$ cat src/rtl/skew_feeder.sv
// skew_feeder: fetches one pair of GRID_SIZE x GRID_SIZE byte operands (A, B)
// from a byte memory. It then streams them diagonally skewed into the west and
// north lanes of a systolic array, followed by zero-valued drain cycles.
//
// Ports
//   clk, rst_n            clock, asynchronous active-low reset
//   start                 one-cycle request, a_base/b_base sampled with it
//   a_base, b_base        row-major byte addresses of A and B
//   mem_rd, mem_addr      memory read strobe/address (data one cycle later)
//   mem_rdata             read data byte
//   busy, done            operation in flight / one-cycle completion pulse
//   ce                    systolic-array clock enable
//   west_input            row lanes, lane i at [(i+1)*NUM_SIZE-1 : i*NUM_SIZE]
//   north_input           column lanes, same packing
//
// Configuration: define SKEW_FEEDER_SIGNED_EN to sign-extend fetched bytes;
// they are zero-extended otherwise.
module skew_feeder #(
   parameter int unsigned NUM_SIZE     = 16,
   parameter int unsigned GRID_SIZE    = 2,
   parameter int unsigned ADDR_LEN     = 5,
   parameter int unsigned DRAIN_CYCLES = 3
) (
   input  logic                            clk,
   input  logic                            rst_n,
   input  logic                            start,
   input  logic [ADDR_LEN-1:0]             a_base,
   input  logic [ADDR_LEN-1:0]             b_base,
   output logic                            mem_rd,
   output logic [ADDR_LEN-1:0]             mem_addr,
   input  logic [7:0]                      mem_rdata,
   output logic                            busy,
   output logic                            done,
   output logic                            ce,
   output logic [NUM_SIZE*GRID_SIZE-1:0]   west_input,
   output logic [NUM_SIZE*GRID_SIZE-1:0]   north_input
);

   localparam int unsigned NUM_ELEM  = GRID_SIZE * GRID_SIZE;
   localparam int unsigned NUM_READS = 2 * NUM_ELEM;
   localparam int unsigned NUM_STEPS = 2 * GRID_SIZE - 1;
   localparam int unsigned CNT_MAX   = (NUM_READS > DRAIN_CYCLES) ? NUM_READS : DRAIN_CYCLES;
   localparam int unsigned CNT_W     = $clog2(CNT_MAX + 1);
   localparam int unsigned LANES_W   = NUM_SIZE * GRID_SIZE;

   typedef enum logic [2:0] {
      IDLE   = 3'd0,
      FETCH  = 3'd1,
      STREAM = 3'd2,
      DRAIN  = 3'd3,
      DONE   = 3'd4
   } state_t;

   state_t                 state_q, state_d;
   logic [CNT_W-1:0]       cnt_q, cnt_d;
   logic [ADDR_LEN-1:0]    a_base_q, a_base_d;
   logic [ADDR_LEN-1:0]    b_base_q, b_base_d;
   logic                   rd_vld_q, rd_vld_d;
   logic [CNT_W-1:0]       rd_idx_q, rd_idx_d;
   // ops[0 .. NUM_ELEM-1] = A row-major, ops[NUM_ELEM ..] = B row-major
   logic [NUM_SIZE-1:0]    ops_q [NUM_READS];
   logic [NUM_SIZE-1:0]    ops_d [NUM_READS];
   logic                   mem_rd_q, mem_rd_d;
   logic [ADDR_LEN-1:0]    mem_addr_q, mem_addr_d;
   logic                   busy_q, busy_d;
   logic                   done_q, done_d;
   logic                   ce_q, ce_d;
   logic [LANES_W-1:0]     west_q, west_d;
   logic [LANES_W-1:0]     north_q, north_d;

   // Byte to lane-width extension
   function automatic logic [NUM_SIZE-1:0] ext_byte(input logic [7:0] b);
`ifdef SKEW_FEEDER_SIGNED_EN
      return NUM_SIZE'($signed(b));
`else
      return NUM_SIZE'(b);
`endif
   endfunction

   // Next-state, operand capture and next-output logic
   always_comb begin
      state_d  = state_q;
      cnt_d    = cnt_q;
      a_base_d = a_base_q;
      b_base_d = b_base_q;
      ops_d    = ops_q;
      // the read issued this cycle returns next cycle; remember its slot
      rd_vld_d = mem_rd_q;
      rd_idx_d = cnt_q;

      case (state_q)
         IDLE: begin
            if (start) begin
               a_base_d = a_base;
               b_base_d = b_base;
               state_d  = FETCH;
               cnt_d    = '0;
            end
         end
         FETCH: begin
            // one extra cycle after the last read to collect its data
            if (cnt_q == CNT_W'(NUM_READS)) begin
               state_d = STREAM;
               cnt_d   = '0;
            end else begin
               cnt_d = cnt_q + CNT_W'(1);
            end
         end
         STREAM: begin
            if (cnt_q == CNT_W'(NUM_STEPS - 1)) begin
               state_d = (DRAIN_CYCLES == 0) ? DONE : DRAIN;
               cnt_d   = '0;
            end else begin
               cnt_d = cnt_q + CNT_W'(1);
            end
         end
         DRAIN: begin
            if (cnt_q == CNT_W'(DRAIN_CYCLES - 1)) begin
               state_d = DONE;
               cnt_d   = '0;
            end else begin
               cnt_d = cnt_q + CNT_W'(1);
            end
         end
         DONE: begin
            state_d = IDLE;
            cnt_d   = '0;
         end
         default: begin
            state_d = IDLE;
            cnt_d   = '0;
         end
      endcase

      if (rd_vld_q) begin
         for (int unsigned k = 0; k < NUM_READS; k++) begin
            if (rd_idx_q == CNT_W'(k)) ops_d[k] = ext_byte(mem_rdata);
         end
      end

      // outputs are computed for the upcoming cycle and registered
      mem_rd_d   = (state_d == FETCH) && (cnt_d < CNT_W'(NUM_READS));
      mem_addr_d = '0;
      if (mem_rd_d) begin
         if (cnt_d < CNT_W'(NUM_ELEM)) begin
            mem_addr_d = a_base_d + ADDR_LEN'(cnt_d);
         end else begin
            mem_addr_d = b_base_d + ADDR_LEN'(cnt_d - CNT_W'(NUM_ELEM));
         end
      end
      busy_d = (state_d != IDLE);
      done_d = (state_d == DONE);
      ce_d   = (state_d == STREAM) || (state_d == DRAIN);

      // Diagonal skew: at step t, lane i carries element k of its row/column
      // where t = i + k.
      west_d  = '0;
      north_d = '0;
      if (state_d == STREAM) begin
         for (int unsigned i = 0; i < GRID_SIZE; i++) begin
            for (int unsigned k = 0; k < GRID_SIZE; k++) begin
               if (cnt_d == CNT_W'(i + k)) begin
                  west_d[i*NUM_SIZE +: NUM_SIZE]  = ops_d[i*GRID_SIZE + k];
                  north_d[i*NUM_SIZE +: NUM_SIZE] = ops_d[NUM_ELEM + k*GRID_SIZE + i];
               end
            end
         end
      end
   end

   // State, operand and output registers
   always_ff @(posedge clk or negedge rst_n) begin
      if (!rst_n) begin
         state_q    <= IDLE;
         cnt_q      <= '0;
         a_base_q   <= '0;
         b_base_q   <= '0;
         rd_vld_q   <= 1'b0;
         rd_idx_q   <= '0;
         for (int unsigned k = 0; k < NUM_READS; k++) ops_q[k] <= '0;
         mem_rd_q   <= 1'b0;
         mem_addr_q <= '0;
         busy_q     <= 1'b0;
         done_q     <= 1'b0;
         ce_q       <= 1'b0;
         west_q     <= '0;
         north_q    <= '0;
      end else begin
         state_q    <= state_d;
         cnt_q      <= cnt_d;
         a_base_q   <= a_base_d;
         b_base_q   <= b_base_d;
         rd_vld_q   <= rd_vld_d;
         rd_idx_q   <= rd_idx_d;
         for (int unsigned k = 0; k < NUM_READS; k++) ops_q[k] <= ops_d[k];
         mem_rd_q   <= mem_rd_d;
         mem_addr_q <= mem_addr_d;
         busy_q     <= busy_d;
         done_q     <= done_d;
         ce_q       <= ce_d;
         west_q     <= west_d;
         north_q    <= north_d;
      end
   end

   assign mem_rd      = mem_rd_q;
   assign mem_addr    = mem_addr_q;
   assign busy        = busy_q;
   assign done        = done_q;
   assign ce          = ce_q;
   assign west_input  = west_q;
   assign north_input = north_q;

endmodule

$ cat config.mk
export PLATFORM = ihp-sg13g2
export DESIGN_NAME = skew_feeder
export DESIGN_NICKNAME = d
export VERILOG_FILES = /design/src/rtl/skew_feeder.sv
export SDC_FILE = /design/constraint.sdc
export NUM_CORES = 1
export LEC_CHECK = 0
export BUFFER_PORTS_ARGS = -buffer_cell sg13g2_buf_2
export CORE_MARGIN = 30
export CORE_UTILIZATION = 45
export DETAILED_ROUTE_END_ITERATION = 8
export GPL_TIMING_DRIVEN = 0
export PLACE_DENSITY = 0.74
export RECOVER_POWER = 25
export SETUP_SLACK_MARGIN = 0.5
export SKIP_CTS_REPAIR_TIMING = 1
export SYNTH_ARGS = -nofsm -noshare
export SYNTH_HDL_FRONTEND = slang
export SYNTH_SLANG_ARGS = --single-unit
$ cat constraint.sdc
create_clock -name clk -period 3 [get_ports clk]
set_input_delay 0.45 -clock clk [delete_from_list [all_inputs] [get_ports clk]]
set_output_delay 0.45 -clock clk [all_outputs]
set_load 0.005 [all_outputs]
**Word-level counts from Yosys, hierarchy flattened**

Cells that the tools add are included.

- Bitwise gates (word level): 0
- Muxes and demuxes: 34
- Equal/unequal tests: 18
- Shift-type cells: 0
- Reduce and logical (&&, ||, !) cells: 7
- Magnitude comparators: 2
- Add/sub/neg operators: 4
- Div/mod/pow operators: 0
- Multiply operators: 0

Operator list:

| cell | number |
|---|---|
| 16-bit 2-to-1 mux | 16 |
| 128-bit 2-to-1 mux | 1 |
| 32-bit 2-to-1 mux | 2 |
| 5-bit 2-to-1 mux | 6 |
| 4-bit by 2-bit == test with 1-bit output (second input constant) | 4 |
| 4-bit by 3-bit == test with 1-bit output (second input constant) | 4 |
| 3-bit by 2-bit == test with 1-bit output (second input constant) | 4 |
| 3-bit 2-to-1 mux | 4 |
| 4-bit 2-to-1 mux | 3 |
| 3-bit case mux with 4 select lines | 1 |
| 4-bit case mux with 3 select lines | 1 |
| 4-bit by 1-bit == test with 1-bit output (second input constant) | 2 |
| 4-bit zero test | 2 |
| 3-bit by 1-bit == test with 1-bit output (second input constant) | 2 |
| 5-bit by 4-bit adder with 5-bit output | 1 |
| 5-bit adder | 1 |
| 4-bit by 3-bit subtractor with 5-bit output (second input constant) | 1 |
| 4-bit by 1-bit adder with 4-bit output (second input constant) | 1 |
| 4-bit == test (second input constant) | 1 |
| 4-bit by 3-bit < comparator with 1-bit output (second input constant) | 1 |
| 4-bit < comparator (second input constant) | 1 |
| 3-bit == test (second input constant) | 1 |
| 3-bit zero test | 1 |
| 3-bit nonzero test | 1 |
| 3 further kinds | 3 |

- Bits in latches: 0
- Logic and storage cells: 86
- Bits in read-only memories: 0
- Flip-flop bits (word level): 223
- Memories: 0
- RAM bits: 0
- Input bits: 21

**Longest topological paths before layout**

Gate-level depths: netlist of run 1.

- Depth after elaboration: 7
- Depth in mapped cells: 12

**Worst setup path after synthesis of run 1**

OpenSTA, ideal clock, no wires.

- Path kind: in2reg
- From: input port start
- To: register west_q[15], in the netlist west_input[15]
- Arrival time: 1485 ps
- Data required time: 2874 ps
- Stages on the path: 12
- Path slack: 1389 ps
- Library setup time: 126 ps
- Path through: buf_1 > inv_1 > and2_1 > nand2_1 > o21ai_1 > or2_1 > buf_2 > nor4_1 > buf_2 > buf_2 > nand2_1 > a21oi_1

- Word-level cells in the longest chain between the ends: 6
- Elaborated cells on any way between the ends: 10
- Those cells by class: 2 x eq/ne; 7 x mux; 1 x reduce/logical

RTL lines:

| item | line | text |
|---|---|---|
| start: declaration | 26 | `input logic start,` |
| 4-bit 2-to-1 mux (*) | 93 | `if (start) begin` |
| 4-bit case mux with 3 select lines (*) | 91 | `case (state_q)` |
| net cnt_d[3] | 55 | `logic [CNT_W-1:0] cnt_q, cnt_d;` |
| 4-bit zero test | 162 | `if (cnt_d == CNT_W'(i + k)) begin` |
| 16-bit 2-to-1 mux | 162 |  |
| 16-bit 2-to-1 mux (*) | 162 |  |
| 32-bit 2-to-1 mux (*) | 159 | `if (state_d == STREAM) begin` |
| net west_d[15] | 68 | `logic [LANES_W-1:0] west_q, west_d;` |
| end signal: assignment | 201 | `west_q <= west_d;` |
| end: declaration | 68 |  |

Mark *: on every way through the listed nets, which the timed path passes. The rest lies on a longest branch.

**Final worst setup path of run 1**

- From: register cnt_q[0]
- To: register north_q[21], in the netlist north_input[21]

- Word-level cells in the longest chain between the ends: 7
- Elaborated cells on any way between the ends: 17
- Those cells by class: 1 x add/sub; 5 x eq/ne; 11 x mux

RTL lines:

| item | line | text |
|---|---|---|
| start: declaration | 55 |  |
| start signal: assignment | 190 | `cnt_q <= cnt_d;` |
| 4-bit by 1-bit adder with 4-bit output, or another cell as far along | 106, 114, 122 |  |
| 4-bit 2-to-1 mux, on equally long branches | 102, 110, 118 |  |
| 4-bit case mux with 3 select lines (*) | 91 |  |
| net cnt_d[0] | 55 |  |
| 4-bit by 1-bit == test with 1-bit output | 162 |  |
| 16-bit 2-to-1 mux | 162 |  |
| 16-bit 2-to-1 mux (*) | 162 |  |
| 32-bit 2-to-1 mux (*) | 159 |  |
| net north_d[21] | 69 | `logic [LANES_W-1:0] north_q, north_d;` |
| end signal: assignment | 202 | `north_q <= north_d;` |
| end: declaration | 69 |  |

Marked as above.

==> results.json, run 1 <==
{
  "initial_utilization_pct": 45.5,
  "outcome": "finished, final reports clean",
  "die_x_um": 247,
  "regArea_um2": 10800,
  "drtPass1Iterations": 4,
  "wl_metal4_um": 271,
  "slew_headroom_pct": 85.1,
  "cts_tree": "built",
  "syn_inst": 682,
  "finalCriticalPeriod_ns": 2.40,
  "grt_max_degree": 9,
  "fin_crit_sh_pct": 79.9,
  "clk_latency_ns": 0.30,
  "grt_pass1_vias": 6169,
  "vias_per_cell": 6.48,
  "nFillCells": 1833,
  "yosysWarningCount": 1,
  "fin_setup_tns_ns": 0,
  "cts_root_buf": "buf_8",
  "num_antenna_cells": 0,
  "cts_buffers": 33,
  "ys_ff_latch": 221,
  "reg2reg_to": "north_input[21]$_DFF_PN0_",
  "r2r_start": "cnt_q[0]$_DFF_PN0_",
  "layout_setup_ws_ns": 0.604,
  "num_rows": 49,
  "slew_viol_final": 0,
  "ant_nets": 0,
  "p_leak_nw": 1140,
  "arrival_ns": 2.57,
  "wl_metal3_um": 12900,
  "synth_nets": 703,
  "antenna_found_initial": 0,
  "dieArea_um2": 61000,
  "whs_ns": 0.209,
  "wl_per_cell_um": 33.2,
  "rr_worst_depth": 12,
  "cts_buffer_depth": 3,
  "critical_path_required_ns": 3.17,
  "busiest_layer": "Metal2",
  "worstMarginPinSlew_ns": 0.375,
  "pre_cts_slack_ns": 0.505,
  "syn_avg_cell_area_um2": 23.1,
  "hold_depth": 0,
  "grtUsageTotal_pct": 6.20,
  "area_growth_pct": 16.8,
  "hp-class": "register to register",
  "max_freq_mhz": 417,
  "grtUsagemetal4_pct": 0,
  "grt_overflow": 0,
  "path_class": "register to register",
  "drive_gt1_share_pct": 15.8,
  "min_from": "cnt_q[1]$_DFF_PN0_",
  "die_height_um": 247,
  "multi_input_area_um2": 4270,
  "hold_viol": 0,
  "reg2reg_setup_slack_ns": 0.60,
  "p_per_area_nw_per_um2": 513,
  "grt.metal3_usage_pct": 10.1,
  "critPathMaxFanout": 8,
  "tapCellCount": 0,
  "grt_pass1_wl_um": 44100,
  "core-area_um2": 34600,
  "drc": 0,
  "drv_fanout": 0,
  "ys_types": 30,
  "clock-sinks": 221,
  "fin_util_pct": 53.2,
  "metal2_usage_pct": 15.2,
  "io_buffers": 84,
  "fin_nets": 891,
  "drtIter0Drc": 264,
  "io_pins": 94,
  "crit_path_start_kind": "register",
  "setup_viol": 0,
  "wl_um": 28800,
  "ys_seq_area_share_pct": 68.8,
  "clk_pin_slew_worst_paths_ns": 0.03,
  "h-tree-depth": 2,
  "min_to": "rd_idx_q[1]$_DFF_PN0_",
  "ir_drop_v": 0.00681,
  "crit_path_end_kind": "register",
  "vias": 5632,
  "place_hpwl_um": 21700,
  "maxCapViolCount": 0,
  "grt_setup_unrepaired": "no",
  "skew_ns": 0.00850,
  "place_congestion": 0.514,
  "syn_area_um2": 15700,
  "wl_metal2_um": 15700
}
layout make-up:
| type | instances | share of cell area (%) |
|---|---|---|
| Sequential cell | 221 | 58.9 |
| Clock buffer | 34 | 7.68 |
| Inverter | 15 | 0.444 |
| Timing Repair Buffer | 153 | 6.83 |
| Multi-Input combinational cell | 391 | 23.3 |
| Buffer | 55 | 2.91 |
kinds of logic after synthesis:
logic type / after synthesis / share of synthesized area (%)
buf+inv: 70 / 4.02
xor+xnor: 3 / 0.277
simple gates: 207 / 11.3
flops: 221 / 68.8
mux: 75 / 8.64
compound gates: 106 / 7.02
layout by cell type, fill, tap and decap left out, drive strengths merged, types with 6 or more instances in the layout:
cell type and instances:
a22oi 59, nor2 63, dfrbpq 221, mux2 75
o21ai 17, buf 242, nor3 8, and2 37
a21o 6, a21oi 22, nand3 10, nor2b 36
inv 15, nand2 27, nand2b 10
how the worst max path moves through the flow:
stage | to | slack [ns] | start | cells after the start
2_1_floorplan | west_input[15]$_DFF_PN0_ | 1.39 | start | 12
3_3_place_gp | west_input[24]$_DFF_PN0_ | -0.37 | rst_n | 1
3_5_place_dp | north_input[31]$_DFF_PN0_ | 0.51 | start | 14
4_1_cts | north_input[21]$_DFF_PN0_ | 0.66 | ce$_DFF_PN0_ | 14
5_1_grt | north_input[21]$_DFF_PN0_ | 0.43 | cnt_q[0]$_DFF_PN0_ | 12
6_report | north_input[21]$_DFF_PN0_ | 0.60 | cnt_q[0]$_DFF_PN0_ | 12
cell usage after synthesis (all sizes together):
cell	instances	area (um2)
nor2	63	461
o21ai	17	154
xor2	1	14.5
or2	5	45.4
a21oi	22	205
nand3b	3	38.1
nor2b	36	327
and3	1	12.7
a22oi	59	640
a221oi	2	29.0
dfrbpq	221	10800
xnor2	2	29.0
or3	2	25.4
nand3	10	90.7
and2	37	336
nor3	8	94.3
inv	15	81.6
mux2	75	1360
nor4	3	32.7
nand2	27	196
a21o	6	76.2
nand4	2	21.8
buf	55	552
nand2b	10	96.2
power by group:
part	switching [W]	internal (W)
logic	0.00119	0.000957
clock network	0.000803	0.00149
registers	0.000140	0.00485
state kept, by name, indices dropped and copies added (netlist names), 4 cells and up:
register,count
cnt_q,4
rd_idx_q,4
mem_addr,5
west_input,32
a_base_q,5
ops_q,128
north_input,32
b_base_q,5
stage by stage:
stage                     total power, W  cell area (um2)  cells
after detailed placement         0.00716            17000    835
final                            0.00944            18400    869
after CTS                        0.00947            18400    869
after global placement           0.00702            16500    766
after floorplan                  0.00649            15700    682
after global routing             0.00981            18400    869
critical path, stage by stage, from the launching register on:
cell	delay [ns]
dfrbpq_1	0.17
buf_1	0.12
or2_1	0.14
nand2b_1	0.17
a221oi_1	0.34
nor2_2	0.13
buf_8	0.11
buf_1	0.15
nor3_2	0.35
buf_8	0.17
buf_1	0.19
a22oi_1	0.15
nor2_1	0.08
metal layers:
layer   share of wire [%]  vias to the layer above
Metal4               0.94                        0
Metal2                 54                     2681
Metal5                  0                        -
Metal3                 45                       66
Metal1                  -                     2885
Power figures use the tool's default switching activity.
==> run 2: changes to the inputs <==
==> constraint.sdc (replaced) <==
create_clock -name clk -period 2.39 [get_ports clk]
set_input_delay 0.3585 -clock clk [delete_from_list [all_inputs] [get_ports clk]]
set_output_delay 0.3585 -clock clk [all_outputs]
set_load 0.005 [all_outputs]
==> run 2 against run 1 <==
Sequential share of layout area shrank 0.90 points. Die area is the same. Register-to-register slack lost 0.10 ns. Final cell count grew 0.92%. Clock power grew 26%. Highest routed layer unchanged. Flip-flop and latch count is the same. Via count grew 0.51%. Largest cell class unchanged. Critical path depth grew 1. Global-route usage is the same. Utilization grew 0.83 points. Sequential power grew 25%. Clock skew shrank 0.0019 ns.
==> results.json, run 2 (synthesis gave the netlist of run 1 again) <==
{
  "h-tree-depth": 2,
  "cts_tree": "built",
  "hp-class": "register to register",
  "cts_buffer_depth": 3,
  "clk_latency_ns": 0.30,
  "path_cells": "buf_1, nor3_1, and2_1, a21o_1, buf_1, buf_4, inv_1, nor3_2, buf_8, buf_8, buf_4, a22oi_1, nor2_1",
  "drv_fanout": 0,
  "critical_path_required_ns": 2.56,
  "num_rows": 49,
  "critPathMaxFanout": 8,
  "vias_per_cell": 6.45,
  "reg2reg_setup_slack_ns": 0.50,
  "core-area_um2": 34600,
  "fin_setup_tns_ns": 0,
  "max_freq_mhz": 529,
  "maxCapViolCount": 0,
  "intPower_w": 0.00942,
  "design_area_um2": 18700,
  "slew_headroom_pct": 89.2,
  "area_growth_pct": 18.6,
  "fin_nets": 899,
  "cts_root_buf": "buf_8",
  "critPathMaxStageDelay_ns": 0.25,
  "hold_viol": 0,
  "antenna_found_initial": 0,
  "arrival_ns": 2.06,
  "grt_setup_unrepaired": "yes",
  "dieArea_um2": 61000,
  "p_per_area_nw_per_um2": 652,
  "clock-sinks": 221,
  "crit_path_end_kind": "register",
  "grt_overflow": 0,
  "layout_setup_ws_ns": 0.500,
  "slowest_stage": "nor3_1",
  "pwr-share-seq_pct": 51.4,
  "num_antenna_cells": 0,
  "outcome": "finished, final reports clean",
  "pre_cts_slack_ns": -0.0131,
  "min_to": "rd_idx_q[0]$_DFF_PN0_",
  "final_cell_mix": "221 x dfrbpq_1, 109 x buf_1, 82 x buf_2",
  "finalCriticalPeriod_ns": 1.89,
  "vias": 5661,
  "ant_nets": 0,
  "grtUsageTotal_pct": 6.20,
  "worstMarginPinSlew_ns": 0.271,
  "swShare_pct": 22.6,
  "clockPowerShare_pct": 23.7,
  "switching_power_w": 0.00275,
  "drtPass1Iterations": 4,
  "cts_buffers": 33,
  "crit_family": "buffers and inverters",
  "placed_area_um2": 17000,
  "skew_ns": 0.00657,
  "place_hpwl_um": 21700,
  "place_congestion": 0.514,
  "drc": 0,
  "path_class": "register to register",
  "initial_utilization_pct": 45.5,
  "final-instance-count-excl-fill": 877,
  "die_x_um": 247,
  "io_buffers": 84,
  "crit_path_start_kind": "register",
  "grt_pass1_wl_um": 44100,
  "hold_depth": 0,
  "die_height_um": 247,
  "grt_pass1_vias": 6169,
  "drive_gt1_share_pct": 17.8,
  "largest_reg_flops": 128,
  "dp_cells": 835,
  "r2r_start": "ce$_DFF_PN0_",
  "path_buf_inv": 7,
  "fin_crit_sh_pct": 79.1,
  "wl_um": 29100,
  "clk_pin_slew_worst_paths_ns": 0.03,
  "setup_viol": 0,
  "drtIter0Drc": 254,
  "tapCellCount": 0,
  "min_from": "cnt_q[0]$_DFF_PN0_",
  "slew_viol_final": 0,
  "io_pins": 94,
  "comb_power_share_pct": 24.9,
  "wl_per_cell_um": 33.2,
  "ir_drop_v": 0.00876,
  "grt_max_degree": 9,
  "p_leak_nw": 1130,
  "top_register": "ops_q",
  "rr_worst_depth": 13,
  "final_common_cell": "dfrbpq_1",
  "reg2reg_to": "north_input[21]$_DFF_PN0_",
  "finalPower_w": 0.0122
}
==> run 2: cell count changes in the layout (fill, tap and decap cells not counted), sizes merged <==
cell  change
buf       +8
==> run 2: how the worst max path moves through the flow <==
stage / to / from / slack (ns) / depth (start not counted)
6_report: north_input[21]$_DFF_PN0_ / ce$_DFF_PN0_ / 0.50 / 13
5_1_grt: north_input[21]$_DFF_PN0_ / ce$_DFF_PN0_ / 0.33 / 13
4_1_cts: north_input[21]$_DFF_PN0_ / ce$_DFF_PN0_ / 0.05 / 14
3_5_place_dp: north_input[31]$_DFF_PN0_ / start / -0.01 / 14
3_3_place_gp: west_input[24]$_DFF_PN0_ / rst_n / -0.89 / 1
2_1_floorplan: west_input[12]$_DFF_PN0_ / cnt_q[0]$_DFF_PN0_ / 0.85 / 10
==> run 2: metal layers <==
layer / wire length [um] / share of wire (%) / global-route usage (%)
Metal2: 15800 / 54 / 15.2
Metal4: 378 / 1.3 / 0
Metal5: 0 / 0 / 0
Metal3: 12900 / 44 / 10.1
==> run 2: power groups by stage <==
stage | combinational, W | sequential, W | clock (W)
3_3_place_gp | 0.00249 | 0.00632 | 0
3_5_place_dp | 0.00269 | 0.00631 | 0
5_1_grt | 0.00330 | 0.00631 | 0.00303
2_1_floorplan | 0.00190 | 0.00625 | 0
6_report | 0.00303 | 0.00626 | 0.00289
4_1_cts | 0.00271 | 0.00627 | 0.00291
==> run 2: per-stage QoR <==
step / hold slack (ns) / utilization, %
finish: 0.209 / 54.0
detailed placement: 0.201 / 49.2
floorplan: 0.192 / -
global route: 0.216 / 54.0
global placement: 0.196 / 47.7
CTS: 0.209 / 53.3
==> run 2: worst reg2reg max path: cells and delay by family (launching register included) <==
| family | cells | stage delay, ns |
|---|---|---|
| flops | 1 | 0.18 |
| simple gates | 4 | 0.64 |
| compound gates | 2 | 0.22 |
| buf+inv | 7 | 0.73 |
==> run 2: layout make-up <==
cell class / instances / area (um2)
inverter: 15 / 81.6
multi-input combinational: 391 / 4330
sequential: 221 / 10800
fill: 1816 / 15900
buffer: 55 / 566
clock buffer: 34 / 1410
timing repair buffer: 161 / 1460
